===== src/rtl/ro_freq_meter_pkg.sv =====
// Shared types and constants for the ring-oscillator frequency meter.
// The state encoding matches the tile's clock-source selector.
package ro_freq_meter_pkg;

  localparam int unsigned GATE_LOG2_W = 5;
  localparam int unsigned ARM_CYCLES  = 3;
  localparam int unsigned ARM_CNT_W   = 2;

  typedef enum logic [1:0] {
    IDLE = 2'd0,
    ARM  = 2'd1,
    GATE = 2'd2
  } meter_state_e;

  // Limit the requested gate exponent to the largest supported one.
  function automatic logic [GATE_LOG2_W-1:0] clamp_gate(
    input logic [GATE_LOG2_W-1:0] g,
    input int unsigned            gmax
  );
    if (32'(g) > gmax) return GATE_LOG2_W'(gmax);
    return g;
  endfunction

endpackage


===== src/rtl/ro_sync_edge.sv =====
// Two-flop synchroniser followed by a rising-edge detector.
// rise_c is combinational from the last two flops.
module ro_sync_edge (
  input  logic clk,
  input  logic rst,
  input  logic d_in,
  output logic rise_c
);

  logic s1_q, s2_q, s3_q;
  logic s1_d, s2_d, s3_d;

  always_comb begin
    s1_d = d_in;
    s2_d = s1_q;
    s3_d = s2_q;
  end

  always_ff @(posedge clk) begin
    if (rst) begin
      s1_q <= 1'b0;
      s2_q <= 1'b0;
      s3_q <= 1'b0;
    end else begin
      s1_q <= s1_d;
      s2_q <= s2_d;
      s3_q <= s3_d;
    end
  end

  assign rise_c = s2_q & ~s3_q;

endmodule


===== src/rtl/ro_freq_meter.sv =====
// Multi-channel ring-oscillator frequency meter: counts synchronised rising
// edges of one selected oscillator over a 2^g clk-cycle gate window.
module ro_freq_meter
  import ro_freq_meter_pkg::*;
#(
  parameter int unsigned N_CH     = 8,
  parameter int unsigned CNT_W    = 16,
  parameter int unsigned GATE_MAX = 20
) (
  input  logic                       clk,
  input  logic                       rst,
  input  logic [N_CH-1:0]            osc_in,
  input  logic [$clog2(N_CH)-1:0]    ch_sel,
  input  logic [GATE_LOG2_W-1:0]     gate_log2,
  input  logic                       cont,
  input  logic                       start,
  output logic                       busy,
  output logic                       done,
  output logic [CNT_W-1:0]           count,
  output logic                       overflow
);

  localparam int unsigned CH_W   = $clog2(N_CH);
  localparam int unsigned GATE_W = GATE_MAX + 1;

  meter_state_e           state_q, state_d;
  logic [CH_W-1:0]        ch_q, ch_d;
  logic [GATE_LOG2_W-1:0] g_q, g_d;
  logic [ARM_CNT_W-1:0]   arm_q, arm_d;
  logic [GATE_W-1:0]      gcnt_q, gcnt_d;
  logic [CNT_W-1:0]       ecnt_q, ecnt_d;
  logic                   run_ovf_q, run_ovf_d;
  logic                   busy_q, busy_d;
  logic                   done_q, done_d;
  logic [CNT_W-1:0]       count_q, count_d;
  logic                   overflow_q, overflow_d;

  logic                   osc_sel;
  logic                   rise_c;
  logic [GATE_W-1:0]      gate_term;
  logic [CNT_W-1:0]       ecnt_inc;
  logic                   ovf_inc;

  assign osc_sel = osc_in[ch_q];

  ro_sync_edge u_sync (
    .clk    (clk),
    .rst    (rst),
    .d_in   (osc_sel),
    .rise_c (rise_c)
  );

  // Last gate cycle index; g_q never exceeds GATE_MAX so this cannot wrap.
  assign gate_term = (GATE_W'(1) << g_q) - GATE_W'(1);

  // Saturating edge count including this cycle's edge.
  always_comb begin
    ecnt_inc = ecnt_q;
    ovf_inc  = run_ovf_q;
    if (rise_c) begin
      if (&ecnt_q) ovf_inc = 1'b1;
      else         ecnt_inc = ecnt_q + CNT_W'(1);
    end
  end

  always_comb begin
    state_d    = state_q;
    ch_d       = ch_q;
    g_d        = g_q;
    arm_d      = arm_q;
    gcnt_d     = gcnt_q;
    ecnt_d     = ecnt_q;
    run_ovf_d  = run_ovf_q;
    done_d     = 1'b0;
    count_d    = count_q;
    overflow_d = overflow_q;

    case (state_q)
      IDLE: begin
        if (start) begin
          ch_d    = ch_sel;
          g_d     = clamp_gate(gate_log2, GATE_MAX);
          arm_d   = '0;
          state_d = ARM;
        end
      end
      ARM: begin
        ecnt_d    = '0;
        run_ovf_d = 1'b0;
        gcnt_d    = '0;
        arm_d     = arm_q + ARM_CNT_W'(1);
        if (arm_q == ARM_CNT_W'(ARM_CYCLES - 1)) state_d = GATE;
      end
      GATE: begin
        ecnt_d    = ecnt_inc;
        run_ovf_d = ovf_inc;
        gcnt_d    = gcnt_q + GATE_W'(1);
        if (gcnt_q == gate_term) begin
          count_d    = ecnt_inc;
          overflow_d = ovf_inc;
          done_d     = 1'b1;
          ecnt_d     = '0;
          run_ovf_d  = 1'b0;
          gcnt_d     = '0;
          arm_d      = '0;
          if (cont) begin
            // Same channel needs no resync flush, so gating restarts at once.
            ch_d    = ch_sel;
            g_d     = clamp_gate(gate_log2, GATE_MAX);
            state_d = (ch_sel == ch_q) ? GATE : ARM;
          end else begin
            state_d = IDLE;
          end
        end
      end
      default: state_d = IDLE;
    endcase

    busy_d = (state_d != IDLE);
  end

  always_ff @(posedge clk) begin
    if (rst) begin
      state_q    <= IDLE;
      ch_q       <= '0;
      g_q        <= '0;
      arm_q      <= '0;
      gcnt_q     <= '0;
      ecnt_q     <= '0;
      run_ovf_q  <= 1'b0;
      busy_q     <= 1'b0;
      done_q     <= 1'b0;
      count_q    <= '0;
      overflow_q <= 1'b0;
    end else begin
      state_q    <= state_d;
      ch_q       <= ch_d;
      g_q        <= g_d;
      arm_q      <= arm_d;
      gcnt_q     <= gcnt_d;
      ecnt_q     <= ecnt_d;
      run_ovf_q  <= run_ovf_d;
      busy_q     <= busy_d;
      done_q     <= done_d;
      count_q    <= count_d;
      overflow_q <= overflow_d;
    end
  end

  assign busy     = busy_q;
  assign done     = done_q;
  assign count    = count_q;
  assign overflow = overflow_q;

endmodule


===== config.mk =====
export PLATFORM = asap7
export DESIGN_NAME = ro_freq_meter
export DESIGN_NICKNAME = d
export VERILOG_FILES = /design/src/rtl/ro_freq_meter_pkg.sv /design/src/rtl/ro_sync_edge.sv /design/src/rtl/ro_freq_meter.sv
export SDC_FILE = /design/constraint.sdc
export NUM_CORES = 1
export LEC_CHECK = 0
export ABC_CLOCK_PERIOD_IN_PS = 460
export BUFFER_PORTS_ARGS = -buffer_cell BUFx4_ASAP7_75t_R
export CAP_MARGIN = 10
export CORE_MARGIN = 1
export CORE_UTILIZATION = 55
export CORNER = TC
export CTS_CLUSTER_DIAMETER = 50
export DETAILED_ROUTE_END_ITERATION = 12
export GPL_ROUTABILITY_DRIVEN = 0
export HOLD_SLACK_MARGIN = 3.0
export PLACE_DENSITY = 0.76
export SYNTH_ARGS = -nofsm -noshare
export SYNTH_HDL_FRONTEND = slang
export SYNTH_SLANG_ARGS = --single-unit

===== constraint.sdc =====
# times in ps, capacitances in fF
create_clock -name clk -period 460 [get_ports clk]
set_clock_uncertainty 5 [all_clocks]
set_input_delay 138 -clock clk [delete_from_list [all_inputs] [get_ports clk]]
set_output_delay 138 -clock clk [all_outputs]
set_load 10 [all_outputs]

==> results.md, run 1 <==
• 72 — Seq cells post-synth
• 0 — Antenna diodes
• 0.5617 — Starting Density
• 4 — number of search-and-repair iterations in the first detailed-routing pass
• 71.11 sq um — cell area reported after detailed placement
• 0.0002722 W — internal cell power
• 64 ps — insertion delay to the later sink of the worst-skew pair
• 493 microns — WL M2
• 0 — Routed Antenna Nets
• 118.4 sq um — area of the placeable core
• 68.92 nW — reported leakage power
• 0.09513 — overall track demand over capacity in global routing
• 211 — number of DRC markers in iteration 0
• 72 — clock tree sinks
• 0.154 — portion of total power attributed to combinational logic
• flip-flop — sort of element at the end of the critical path
• 905.1 microns — half-perimeter wire length after detailed placement
• no — RSZ-0062 raised after global routing
• 0 — global-route congestion overflow total
• 2287 MHz — maximum clock frequency
• 4467 — via count of the first global-routing pass
• 13.00 microns — floorplan die width
• 0.3154 — share of layout cells above drive strength 1
• 129 microns — M4 wire len
• 0 — Post-route DRC
• 2 — maximum buffer depth of the clock tree
• 568 — post-synth net total
• 0 — number of buffers added to fix hold violations after cts
• 1 — count of synthesis-stage warnings from yosys
• 0.00009787 W — switching power of the nets
• BUFx4_ASAP7_75t_R — CTS root buffer
• 9 — number of buffers inserted during clock tree synthesis
• 66.50 sq um — combined area of all synthesized cells
• 1.950 microns — per-cell routed wire length
• 0.1213 sq um — synthesized area per cell
• 0.3157 — share of synthesized area occupied by flip-flops and latches
• 5091 mW/mm^2 — Pwr per Cell Area
• 39 — IO Pins
• 2.595 mV — Max IR drop VDD
• 0.5447 — worst rel slew slack
• 624 microns — routed length on M3
• 0 — number of setup buffers added after CTS
• 0 ps — final-layout setup total negative slack
• 0 — number of hold violations in the final report
• flip-flop — Worst Setup Start Kind
• 7.496 — vias per inst
• 4925 — total via count after detailed routing
• DFFHQNx1_ASAP7_75t_R, OR3x1_ASAP7_75t_R, BUFx2_ASAP7_75t_R, NAND2x1_ASAP7_75t_R, AO21x1_ASAP7_75t_R — Area contributors post-synth
• 512 ps — required time at the endpoint of the critical path
• DFFHQNx1_ASAP7_75t_R — most frequent standard cell in the layout excluding fill and tap cells
• 145.7 ps — pin slew with the least headroom to its limit
• 72.71 sq um — Finished Cell Area
• built — clock tree from TritonCTS
• flip-flop to flip-flop — kind of critical path
• 489 ps — arrival time at the worst endpoint
• 0 — number of maximum-capacitance violations
• complete, no violations — result of the run
• 23 ps — flop-to-flop setup slack
• 3 — depth of the CTS H-tree
• 38 — total of buffers placed on input and output ports
• 40 — cell row count
• 1281 microns — Total Wirelength
• 2091 microns — global-route wire length before repair
• 0 — setup violators final
• 592 — number of nets in the finished design
• 0.9506 — final worst path period share
• 168.9 sq um — Total Die Area
• 548 — gate count after technology mapping
• 9.341% — signed area change from the synthesized netlist to the final layout
• 0.3157 — area share of the largest cell type after synthesis
• DFFHQNx1_ASAP7_75t_R — cell type contributing the most total cell area after synthesis
• DFFHQNx1_ASAP7_75t_R, INVx1_ASAP7_75t_R, BUFx4_ASAP7_75t_R, OR3x1_ASAP7_75t_R, NAND2x1_ASAP7_75t_R — most frequent cells in the layout
• 0.520 — relative contribution of sequential cells to total power
• 437.3 ps — clock period minus worst slack
• 0 — post_cts resized
• 13.00 microns — height of the die
• 0.2644 — Switching Share
• 34 — count of unique library cells instantiated by Yosys
• flip-flop to flip-flop — path category of the worst min-delay check
• 0 — final slew viol count
• 30 — peak fanout along the critical path
• 43 — pin count of the biggest net entering global routing
• 23 ps — clock-pin slew reported for the worst setup and hold paths after clock tree synthesis
• 0.326 — part of the power in the clock network
==> final timing paths <==
| kind | from | endpoint | cells past startpoint |
|---|---|---|---|
| max | g_q[4]$_SDFFE_PP0P_ | ch_q[1]$_SDFFE_PP0P_ | 9 |
| min | u_sync.s1_q$_SDFF_PP0_ | u_sync.s2_q$_SDFF_PP0_ | 1 |
| max reg2reg | g_q[4]$_SDFFE_PP0P_ | ch_q[1]$_SDFFE_PP0P_ | 9 |
| min reg2reg | u_sync.s1_q$_SDFF_PP0_ | u_sync.s2_q$_SDFF_PP0_ | 1 |
==> cell usage after synthesis <==
master,count
NAND3x1_ASAP7_75t_R,3
AO221x1_ASAP7_75t_R,1
NOR3x1_ASAP7_75t_R,3
AND2x2_ASAP7_75t_R,26
INVx1_ASAP7_75t_R,57
OA33x2_ASAP7_75t_R,2
AO22x1_ASAP7_75t_R,2
OR3x1_ASAP7_75t_R,37
XNOR2x2_ASAP7_75t_R,15
OAI22x1_ASAP7_75t_R,1
AOI221x1_ASAP7_75t_R,1
XOR2x2_ASAP7_75t_R,14
BUFx2_ASAP7_75t_R,38
AOI211x1_ASAP7_75t_R,6
BUFx4f_ASAP7_75t_R,1
AND5x1_ASAP7_75t_R,11
AO32x1_ASAP7_75t_R,10
OAI21x1_ASAP7_75t_R,17
AOI21x1_ASAP7_75t_R,14
BUFx3_ASAP7_75t_R,3
AND3x1_ASAP7_75t_R,24
OR4x1_ASAP7_75t_R,23
OA21x2_ASAP7_75t_R,17
OR5x1_ASAP7_75t_R,7
OA211x2_ASAP7_75t_R,16
DFFHQNx1_ASAP7_75t_R,72
AND3x2_ASAP7_75t_R,2
AND4x1_ASAP7_75t_R,17
NAND2x1_ASAP7_75t_R,31
NOR2x1_ASAP7_75t_R,28
AO31x2_ASAP7_75t_R,1
OR2x2_ASAP7_75t_R,15
AO21x1_ASAP7_75t_R,30
AO33x2_ASAP7_75t_R,3
==> sequential cells by signal, indices dropped and copies added (netlist names) <==
signal and count:
arm_q 2, busy 1, ch_q 3, count 16, done 1, ecnt_q 16, g_q 5, gcnt_q 21
overflow 1, run_ovf_q 1, state_q 2, u_sync.s1_q 1, u_sync.s2_q 1, u_sync.s3_q 1
==> cell type report <==
type / count / area (sq um)
Clock buffer: 14 / 1.458
Clock inverter: 2 / 0.1458
Fill cell: 642 / 45.68
Inverter: 57 / 2.493
Multi-Input combinational cell: 377 / 39.86
Sequential cell: 72 / 21.00
Tap cell: 80 / 2.333
Timing Repair Buffer: 55 / 5.424
==> per-stage QoR <==
| step | hold WS, ps | utilization | cells | setup slack, ps | power [W] |
|---|---|---|---|---|---|
| global route | 46.14 | 0.6142 | 657 | 8.737 | 0.0003803 |
| finish | 45.52 | 0.6142 | 657 | 22.71 | 0.0003701 |
| global placement | 47.10 | 0.6006 | 641 | 29.57 | 0.0002566 |
| floorplan | 43.86 | - | 548 | 29.72 | 0.0002470 |
| detailed placement | 45.53 | 0.6006 | 641 | 27.90 | 0.0002572 |
| CTS | 45.32 | 0.6142 | 657 | 29.36 | 0.0003711 |
==> kinds of logic (layout without fill, tap and decap cells) <==
group	after synthesis	count (layout)	share of synthesized area
buf+inv	99	128	0.08485
simple gates	227	227	0.3223
flops	72	72	0.3157
xor+xnor	29	29	0.06994
compound gates	121	121	0.2072
==> metal layers <==
metal	up-vias	part of all wire	track usage
M1	1985	-	-
M2	2623	0.38	0.2193
M3	286	0.49	0.1852
M4	31	0.10	0.02895
M5	0	0.027	0.03238
M6	0	0	0
M7	-	0	0
==> critical path, stage by stage (launching register included) <==
cell and delay (ps):
DFFHQNx1_ASAP7_75t_R 93, BUFx3_ASAP7_75t_R 38, XOR2x2_ASAP7_75t_R 28, AO21x1_ASAP7_75t_R 22
OR3x1_ASAP7_75t_R 26, OR5x1_ASAP7_75t_R 60, OR3x1_ASAP7_75t_R 42, BUFx6f_ASAP7_75t_R 32
OAI21x1_ASAP7_75t_R 45, AOI211x1_ASAP7_75t_R 33
==> power groups by stage <==
stage	registers, W	clock network, W	logic [W]
after global placement	0.000200	0	0.0000563
after global routing	0.000193	0.000128	0.0000596
after detailed placement	0.000200	0	0.0000568
after CTS	0.000193	0.000122	0.0000570
after floorplan	0.000198	0	0.0000486
final	0.000193	0.000121	0.0000571
Note: power is estimated with default switching activity, not from simulation.
==> inputs of run 2 (changes only) <==
Settings changed: CORE_UTILIZATION 55 to 45, PLACE_DENSITY 0.76 to 0.65.
==> results.md, run 2 (synthesized netlist as in run 1, its figures left out) <==
• 0.3154 — share of layout cells above drive strength 1, unchanged
• OR5x1, OR4x1, OR5x1, OR3x1, OR5x1, XOR2x2, AND3x2 — cell chain of the critical path, was BUFx3, XOR2x2, AO21x1, OR3x1, OR5x1, OR3x1, BUFx6f, OAI21x1, AOI211x1
• BUFx4_ASAP7_75t_R — CTS root buffer, unchanged
• 1 — cell depth of the worst min-delay path, unchanged
• 118.7 ps — pin slew with the least headroom to its limit, was 145.7 ps
• gcnt_q[20]$_SDFFE_PP0P_ — worst reg2reg path endpoint, was ch_q[1]$_SDFFE_PP0P_
• 71.40 sq um — cell area reported after detailed placement, was 71.11 sq um
• 0 — number of buffers added to fix hold violations after cts, unchanged
• 0 — final slew viol count, unchanged
• 0 — setup violators final, unchanged
• 72 — clock tree sinks, unchanged
• 0.4628 — Starting Density, was 0.5617
• DFFHQNx1_ASAP7_75t_R, INVx1_ASAP7_75t_R, BUFx4_ASAP7_75t_R, OR3x1_ASAP7_75t_R, NAND2x1_ASAP7_75t_R — most frequent cells in the layout, unchanged
• 620 microns — routed length on M3, was 624 microns
• 3 — depth of the CTS H-tree, unchanged
• 4992 — total via count after detailed routing, was 4925
• 0 ps — final-layout setup total negative slack, unchanged
• 592 — number of nets in the finished design, unchanged
• 0 — number of hold violations in the final report, unchanged
• DFFHQNx1_ASAP7_75t_R — most frequent standard cell in the layout excluding fill and tap cells, unchanged
• 0 — number of maximum-capacitance violations, unchanged
• 113 microns — M4 wire len, was 129 microns
• built — clock tree from TritonCTS, unchanged
• 14.16 microns — height of the die, was 13.00 microns
• 21 — number of flip-flops under the largest register name, unchanged
• 558 microns — WL M2, was 493 microns
• gcnt_q[2]$_SDFFE_PP0P_ — critical register-to-register path startpoint, was g_q[4]$_SDFFE_PP0P_
• OR5x1_ASAP7_75t_R — cell seen most often among critical-path stages, was OR3x1_ASAP7_75t_R
• 0 — number of setup buffers added after CTS, unchanged
• 34 ps — flop-to-flop setup slack, was 23 ps
• 0.08399 — overall track demand over capacity in global routing, was 0.09513
• u_sync.s1_q$_SDFF_PP0_ — hold_sp, unchanged
• no — RSZ-0062 raised after global routing, unchanged
• 0 — post_cts resized, unchanged
• 931.4 microns — half-perimeter wire length after detailed placement, was 905.1 microns
• 0 — Antenna diodes, unchanged
• flip-flop — sort of element at the end of the critical path, unchanged
• 9.889% — signed area change from the synthesized netlist to the final layout, was 9.341%
• 2346 MHz — maximum clock frequency, was 2287 MHz
• flip-flop — Worst Setup Start Kind, unchanged
• 6 — peak fanout along the critical path, was 30
• u_sync.s2_q$_SDFF_PP0_ — worst min-delay path endpoint, unchanged
• 38 — total of buffers placed on input and output ports, unchanged
• flip-flop to flip-flop — path category of the worst min-delay check, unchanged
• 159 — number of DRC markers in iteration 0, was 211
• 69.37 nW — reported leakage power, was 68.92 nW
• 426.3 ps — clock period minus worst slack, was 437.3 ps
• 7 — number of cells on the worst reg-to-reg path, was 9
• 64 ps — insertion delay to the later sink of the worst-skew pair, about the same
• 39 — IO Pins, unchanged
• 2 — maximum buffer depth of the clock tree, unchanged
• 0 — Routed Antenna Nets, unchanged
• gcnt_q[2]$_SDFFE_PP0P_ — critical path launch point, was g_q[4]$_SDFFE_PP0P_
• 14.16 microns — floorplan die width, was 13.00 microns
• 2143 microns — global-route wire length before repair, was 2091 microns
• 7.507 — vias per inst, was 7.496
• 5134 mW/mm^2 — Pwr per Cell Area, was 5091 mW/mm^2
• gcnt_q — largest register by flop count, unchanged
• 44 — pin count of the biggest net entering global routing, was 43
• 9 — number of buffers inserted during clock tree synthesis, unchanged
• 1.586 mV — Max IR drop VDD, was 2.595 mV
• 0 — global-route congestion overflow total, unchanged
• 0 — Post-route DRC, unchanged
• 1.983 microns — per-cell routed wire length, was 1.950 microns
• 143.7 sq um — area of the placeable core, was 118.4 sq um
• 0.9266 — final worst path period share, was 0.9506
• 4471 — via count of the first global-routing pass, was 4467
• 200.4 sq um — Total Die Area, was 168.9 sq um
• 474 ps — arrival time at the worst endpoint, was 489 ps
• flip-flop to flip-flop — kind of critical path, unchanged
• complete, no violations — result of the run, unchanged
• 508 ps — required time at the endpoint of the critical path, was 512 ps
• 1319 microns — Total Wirelength, was 1281 microns
• 66 ps — highest cell delay on the worst timing path, was 93 ps
• 44 — cell row count, was 40
• 73.08 sq um — Finished Cell Area, was 72.71 sq um
• 3 — number of search-and-repair iterations in the first detailed-routing pass, was 4
• 0.6290 — worst rel slew slack, was 0.5447
• 23 ps — clock-pin slew reported for the worst setup and hold paths after clock tree synthesis, about the same
• 756 — number of filler instances in the final layout, was 642
• OR5x1_ASAP7_75t_R — slowest stage cell on the critical path, was DFFHQNx1_ASAP7_75t_R
## run 2: cell types whose count changed in the layout (fill, tap and decap cells not counted)
cell                before  now
INVx5_ASAP7_75t_R        0    1
BUFx4f_ASAP7_75t_R       1    2
BUFx6f_ASAP7_75t_R       1    2
INVx3_ASAP7_75t_R        2    0
BUFx3_ASAP7_75t_R       16   15
## run 2: how the worst max path moves through the flow
stage | endpoint | slack (ps) | cells after the start
2_1_floorplan | gcnt_q[20]$_SDFFE_PP0P_ | 30 | 8
3_3_place_gp | gcnt_q[20]$_SDFFE_PP0P_ | 39 | 7
3_5_place_dp | gcnt_q[20]$_SDFFE_PP0P_ | 32 | 7
4_1_cts | gcnt_q[20]$_SDFFE_PP0P_ | 36 | 7
5_1_grt | ch_q[0]$_SDFFE_PP0P_ | 15 | 8
6_report | gcnt_q[20]$_SDFFE_PP0P_ | 34 | 7
## run 2: cell type report
type                       count  area (sq um)  area share
clock inverter                 1        0.1021    0.001397
inverter                      57         2.493     0.03412
multi-input combinational    377         39.86      0.5455
clock buffer                  15         1.575     0.02155
tap                           88         2.566     0.03512
timing repair buffer          55         5.482     0.07502
sequential                    72         21.00      0.2873
## run 2: worst max-delay path, delay by kind of cell, from the launching register on
family / cells / cell delay [ps]
DFF: 1 / 59
xor gates and xnor gates: 1 / 37
and+or+nand+nor: 6 / 313
## run 2: metrics by stage
| stage | power, W | hold slack [ps] | setup WS [ps] | utilization | std cells |
|---|---|---|---|---|---|
| after floorplan | 0.0002470 | 43.86 | 29.72 | - | 548 |
| after global placement | 0.0002563 | 46.35 | 38.84 | 0.4969 | 649 |
| after detailed placement | 0.0002568 | 46.58 | 32.21 | 0.4969 | 649 |
| after CTS | 0.0003764 | 46.57 | 35.55 | 0.5085 | 665 |
| after global routing | 0.0003849 | 47.54 | 15.20 | 0.5085 | 665 |
| final | 0.0003752 | 47.18 | 33.75 | 0.5085 | 665 |
## run 2: power breakdown
group          total (W)  internal [W]  switching [W]
Sequential      0.000193      0.000188     0.00000503
Combinational  0.0000562     0.0000277      0.0000285
Clock           0.000126     0.0000598      0.0000664
## run 2: per-layer routing
metal,share of wire,vias up,global-route usage
M6,0,0,0
M1,-,1985,-
M7,0,-,0
M4,0.086,25,0.02356
M3,0.47,252,0.1585
M2,0.42,2730,0.2024
M5,0.020,0,0.02585
==> inputs of run 3 (changes only) <==
Settings changed: SYNTH_HIERARCHICAL set to 1, SYNTH_MINIMUM_KEEP_SIZE set to 0.
==> results.md, run 3 <==
• 0 — ys async rst share, unchanged
• 135 — number of DRC markers in iteration 0, was 159
• flip-flop — sort of element at the end of the critical path, unchanged
• 0.2740 — Switching Share, was 0.2661
• DFFHQNx1_ASAP7_75t_R — most frequent cell after synthesis, unchanged
• 0.3106 — Simple-Gate Fraction of Synth Area, was 0.3223
• 0 — number of hold violations in the final report, unchanged
• 510 ps — required time at the endpoint of the critical path, was 508 ps
• AND2x2, OA211x2, OA222x2, OA211x2, AND4x1, NAND3x2, BUFx6f, AND3x1, OR2x2 — cell chain of the critical path, was OR5x1, OR4x1, OR5x1, OR3x1, OR5x1, XOR2x2, AND3x2
• 10.65% — signed area change from the synthesized netlist to the final layout, was 9.889%
• 880.8 microns — half-perimeter wire length after detailed placement, was 931.4 microns
• 7.114 — vias per inst, was 7.507
• flip-flop to flip-flop — kind of critical path, unchanged
• 0.4588 — Starting Density, was 0.4628
• 27.52 ps — worst slack after detailed placement, was 32.21 ps
• OA211x2_ASAP7_75t_R — cell seen most often among critical-path stages, was OR5x1_ASAP7_75t_R
• 9 — number of buffers inserted during clock tree synthesis, unchanged
• simple AND/OR/NAND/NOR gates — main combinational cell family by area after synthesis, unchanged
• 190.6 sq um — Total Die Area, was 200.4 sq um
• 1.819 mV — Max IR drop VDD, was 1.586 mV
• 0.2100 — synthesized-area fraction occupied by ao, oa, aoi and oai cells, was 0.2072
• 0.0002772 W — internal cell power, was 0.0002752 W
• 26.23 ps — post-layout worst setup margin, was 33.75 ps
• 0 — final slew viol count, unchanged
• 1190 microns — Total Wirelength, was 1319 microns
• 0.1220 sq um — synthesized area per cell, was 0.1213 sq um
• BUFx4_ASAP7_75t_R — CTS root buffer, unchanged
• 484 ps — arrival time at the worst endpoint, was 474 ps
• 0 ps — final-layout setup total negative slack, unchanged
• 4510 — total via count after detailed routing, was 4992
• DFFHQNx1_ASAP7_75t_R, INVx1_ASAP7_75t_R, AO21x1_ASAP7_75t_R — leading post-synthesis cells by instance count, was DFFHQNx1_ASAP7_75t_R, INVx1_ASAP7_75t_R, BUFx2_ASAP7_75t_R
• 15 — peak fanout along the critical path, was 6
• DFFHQNx1_ASAP7_75t_R, AO21x1_ASAP7_75t_R, OR3x1_ASAP7_75t_R, AND3x1_ASAP7_75t_R, INVx1_ASAP7_75t_R — Area contributors post-synth, was DFFHQNx1_ASAP7_75t_R, OR3x1_ASAP7_75t_R, BUFx2_ASAP7_75t_R, NAND2x1_ASAP7_75t_R, AO21x1_ASAP7_75t_R
• flip-flop — Worst Setup Start Kind, unchanged
• 66 ps — insertion delay to the later sink of the worst-skew pair, was 64 ps
• 0.145 — portion of total power attributed to combinational logic, was 0.150
• 66.44 nW — reported leakage power, was 69.37 nW
• 5504 mW/mm^2 — Pwr per Cell Area, was 5134 mW/mm^2
• 0.5225 — worst rel slew slack, was 0.6290
• flip-flop to flip-flop — path category of the worst min-delay check, unchanged
• 0.5077 — share of the core filled with cells in the final layout, was 0.5085
• 72 — clock tree sinks, unchanged
• 0.3230 — share of layout cells above drive strength 1, was 0.3154
• 13.80 microns — floorplan die width, was 14.16 microns
• 0.3348 — area share of the largest cell type after synthesis, was 0.3157
• DFFHQNx1_ASAP7_75t_R — top_reg_cell synth, unchanged
• simple AND/OR/NAND/NOR gates — family with the most delay on the worst path, unchanged
• 0 — arithmetic-cell share of the synthesized area counting full adders, half adders and majority gates, unchanged
• 0.06394 — area share of xor/xnor cells in the synthesized design, was 0.06994
• 0 — number of buffers added to fix hold violations after cts, unchanged
• 85 ps — highest cell delay on the worst timing path, was 66 ps
• 0.3348 — share of synthesized area occupied by flip-flops and latches, was 0.3157
• 1959 microns — global-route wire length before repair, was 2143 microns
• 152.8 ps — pin slew with the least headroom to its limit, was 118.7 ps
• 0 — number of setup buffers added after CTS, unchanged
• 0.0003819 W — Total Power, was 0.0003752 W
• 72 — Seq cells post-synth, unchanged
• 21 — number of flip-flops under the largest register name, unchanged
• 0 — number of maximum-capacitance violations, unchanged
• 25 ps — clock-pin slew reported for the worst setup and hold paths after clock tree synthesis, was 23 ps
• 2 — maximum buffer depth of the clock tree, unchanged
• 563 — number of nets in the finished design, was 592
• 0.354 — part of the power in the clock network, was 0.336
• gcnt_q — largest register by flop count, unchanged
• no — RSZ-0062 raised after global routing, unchanged
• 0 — setup violators final, unchanged
• 33 — count of synthesis-stage warnings from yosys, was 1
• DFFHQNx1_ASAP7_75t_R — most frequent standard cell in the layout excluding fill and tap cells, unchanged
• 13.80 microns — height of the die, was 14.16 microns
• 43 — cell row count, was 44
• 0.0001046 W — switching power of the nets, was 0.00009985 W
• 0 — Post-route DRC, unchanged
• 433.8 ps — clock period minus worst slack, was 426.3 ps
• 35 — count of unique library cells instantiated by Yosys, was 34
• 0.501 — relative contribution of sequential cells to total power, was 0.514
• 136.7 sq um — area of the placeable core, was 143.7 sq um
• 0.07834 — overall track demand over capacity in global routing, was 0.08399
• 0 — Routed Antenna Nets, unchanged
• 4 — number of search-and-repair iterations in the first detailed-routing pass, was 3
• DFFHQNx1_ASAP7_75t_R — cell type contributing the most total cell area after synthesis, unchanged
• 0 — post_cts resized, unchanged
• 62.71 sq um — combined area of all synthesized cells, was 66.50 sq um
• DFFHQNx1_ASAP7_75t_R, INVx1_ASAP7_75t_R, BUFx4_ASAP7_75t_R, AO21x1_ASAP7_75t_R, OR3x1_ASAP7_75t_R — most frequent cells in the layout, was DFFHQNx1_ASAP7_75t_R, INVx1_ASAP7_75t_R, BUFx4_ASAP7_75t_R, OR3x1_ASAP7_75t_R, NAND2x1_ASAP7_75t_R
• DFFHQNx1_ASAP7_75t_R — slowest stage cell on the critical path, was OR5x1_ASAP7_75t_R
• 41 — pin count of the biggest net entering global routing, was 44
• 3 — depth of the CTS H-tree, unchanged
• 0 — global-route congestion overflow total, unchanged
• 39 — IO Pins, unchanged
• complete, no violations — result of the run, unchanged
• 514 — gate count after technology mapping, was 548
• 0.9430 — final worst path period share, was 0.9266
• 1 — total buffers and inverters traversed by the critical path, was 0
• 0 — Antenna diodes, unchanged
• 1.877 microns — per-cell routed wire length, was 1.983 microns
• 4286 — via count of the first global-routing pass, was 4471
• built — clock tree from TritonCTS, unchanged
• 2305 MHz — maximum clock frequency, was 2346 MHz
• 44.43 ps — Worst Hold Margin, was 47.18 ps
• 38 — total of buffers placed on input and output ports, unchanged
• 534 — post-synth net total, was 568
[run 3: area by class of cell]
cell class / instances / area, sq um
fill: 739 / 67.29
multi-input combinational: 354 / 36.65
sequential: 72 / 21.00
timing repair buffer: 49 / 4.899
inverter: 57 / 2.508
tap: 86 / 2.508
clock buffer: 12 / 1.400
clock inverter: 4 / 0.4228
[run 3: stage by stage]
step | instance area [sq um] | std cells
6_report | 69.39 | 634
5_1_grt | 69.39 | 634
4_1_cts | 69.39 | 634
3_5_place_dp | 67.56 | 618
3_3_place_gp | 67.56 | 618
2_1_floorplan | 62.71 | 514
[run 3: metal layers]
metal  up-vias  GRT usage  routed length, microns
M7           -          0                       0
M1        1835          -                       -
M2        2449     0.1791                     503
M5           0    0.02194                      26
M6           0          0                       0
M4          30    0.02639                      80
M3         196     0.1553                     580
[run 3: cell families after synthesis]
group | Yosys count
compound gates | 119
simple gates | 210
buf+inv | 88
flops | 72
xor+xnor | 25
[run 3: power groups by stage]
stage          Sequential, W  Combinational (W)  Clock [W]
2_1_floorplan       0.000198          0.0000488          0
3_3_place_gp        0.000199          0.0000553          0
3_5_place_dp        0.000199          0.0000554          0
4_1_cts             0.000191          0.0000555   0.000136
5_1_grt             0.000192          0.0000580   0.000142
6_report            0.000191          0.0000555   0.000135
[run 3: path summary, 6_finish.rpt]
check	start	to	slack, ps	depth (start not counted)
worst min register to register	u_sync/s1_q$_SDFF_PP0_	u_sync/s2_q$_SDFF_PP0_	44	1
worst min-delay path	u_sync/s1_q$_SDFF_PP0_	u_sync/s2_q$_SDFF_PP0_	44	1
worst max register to register	g_q[3]$_SDFFE_PP0P_	count[3]$_SDFFE_PP0P_	26	9
worst max-delay path	g_q[3]$_SDFFE_PP0P_	count[3]$_SDFFE_PP0P_	26	9
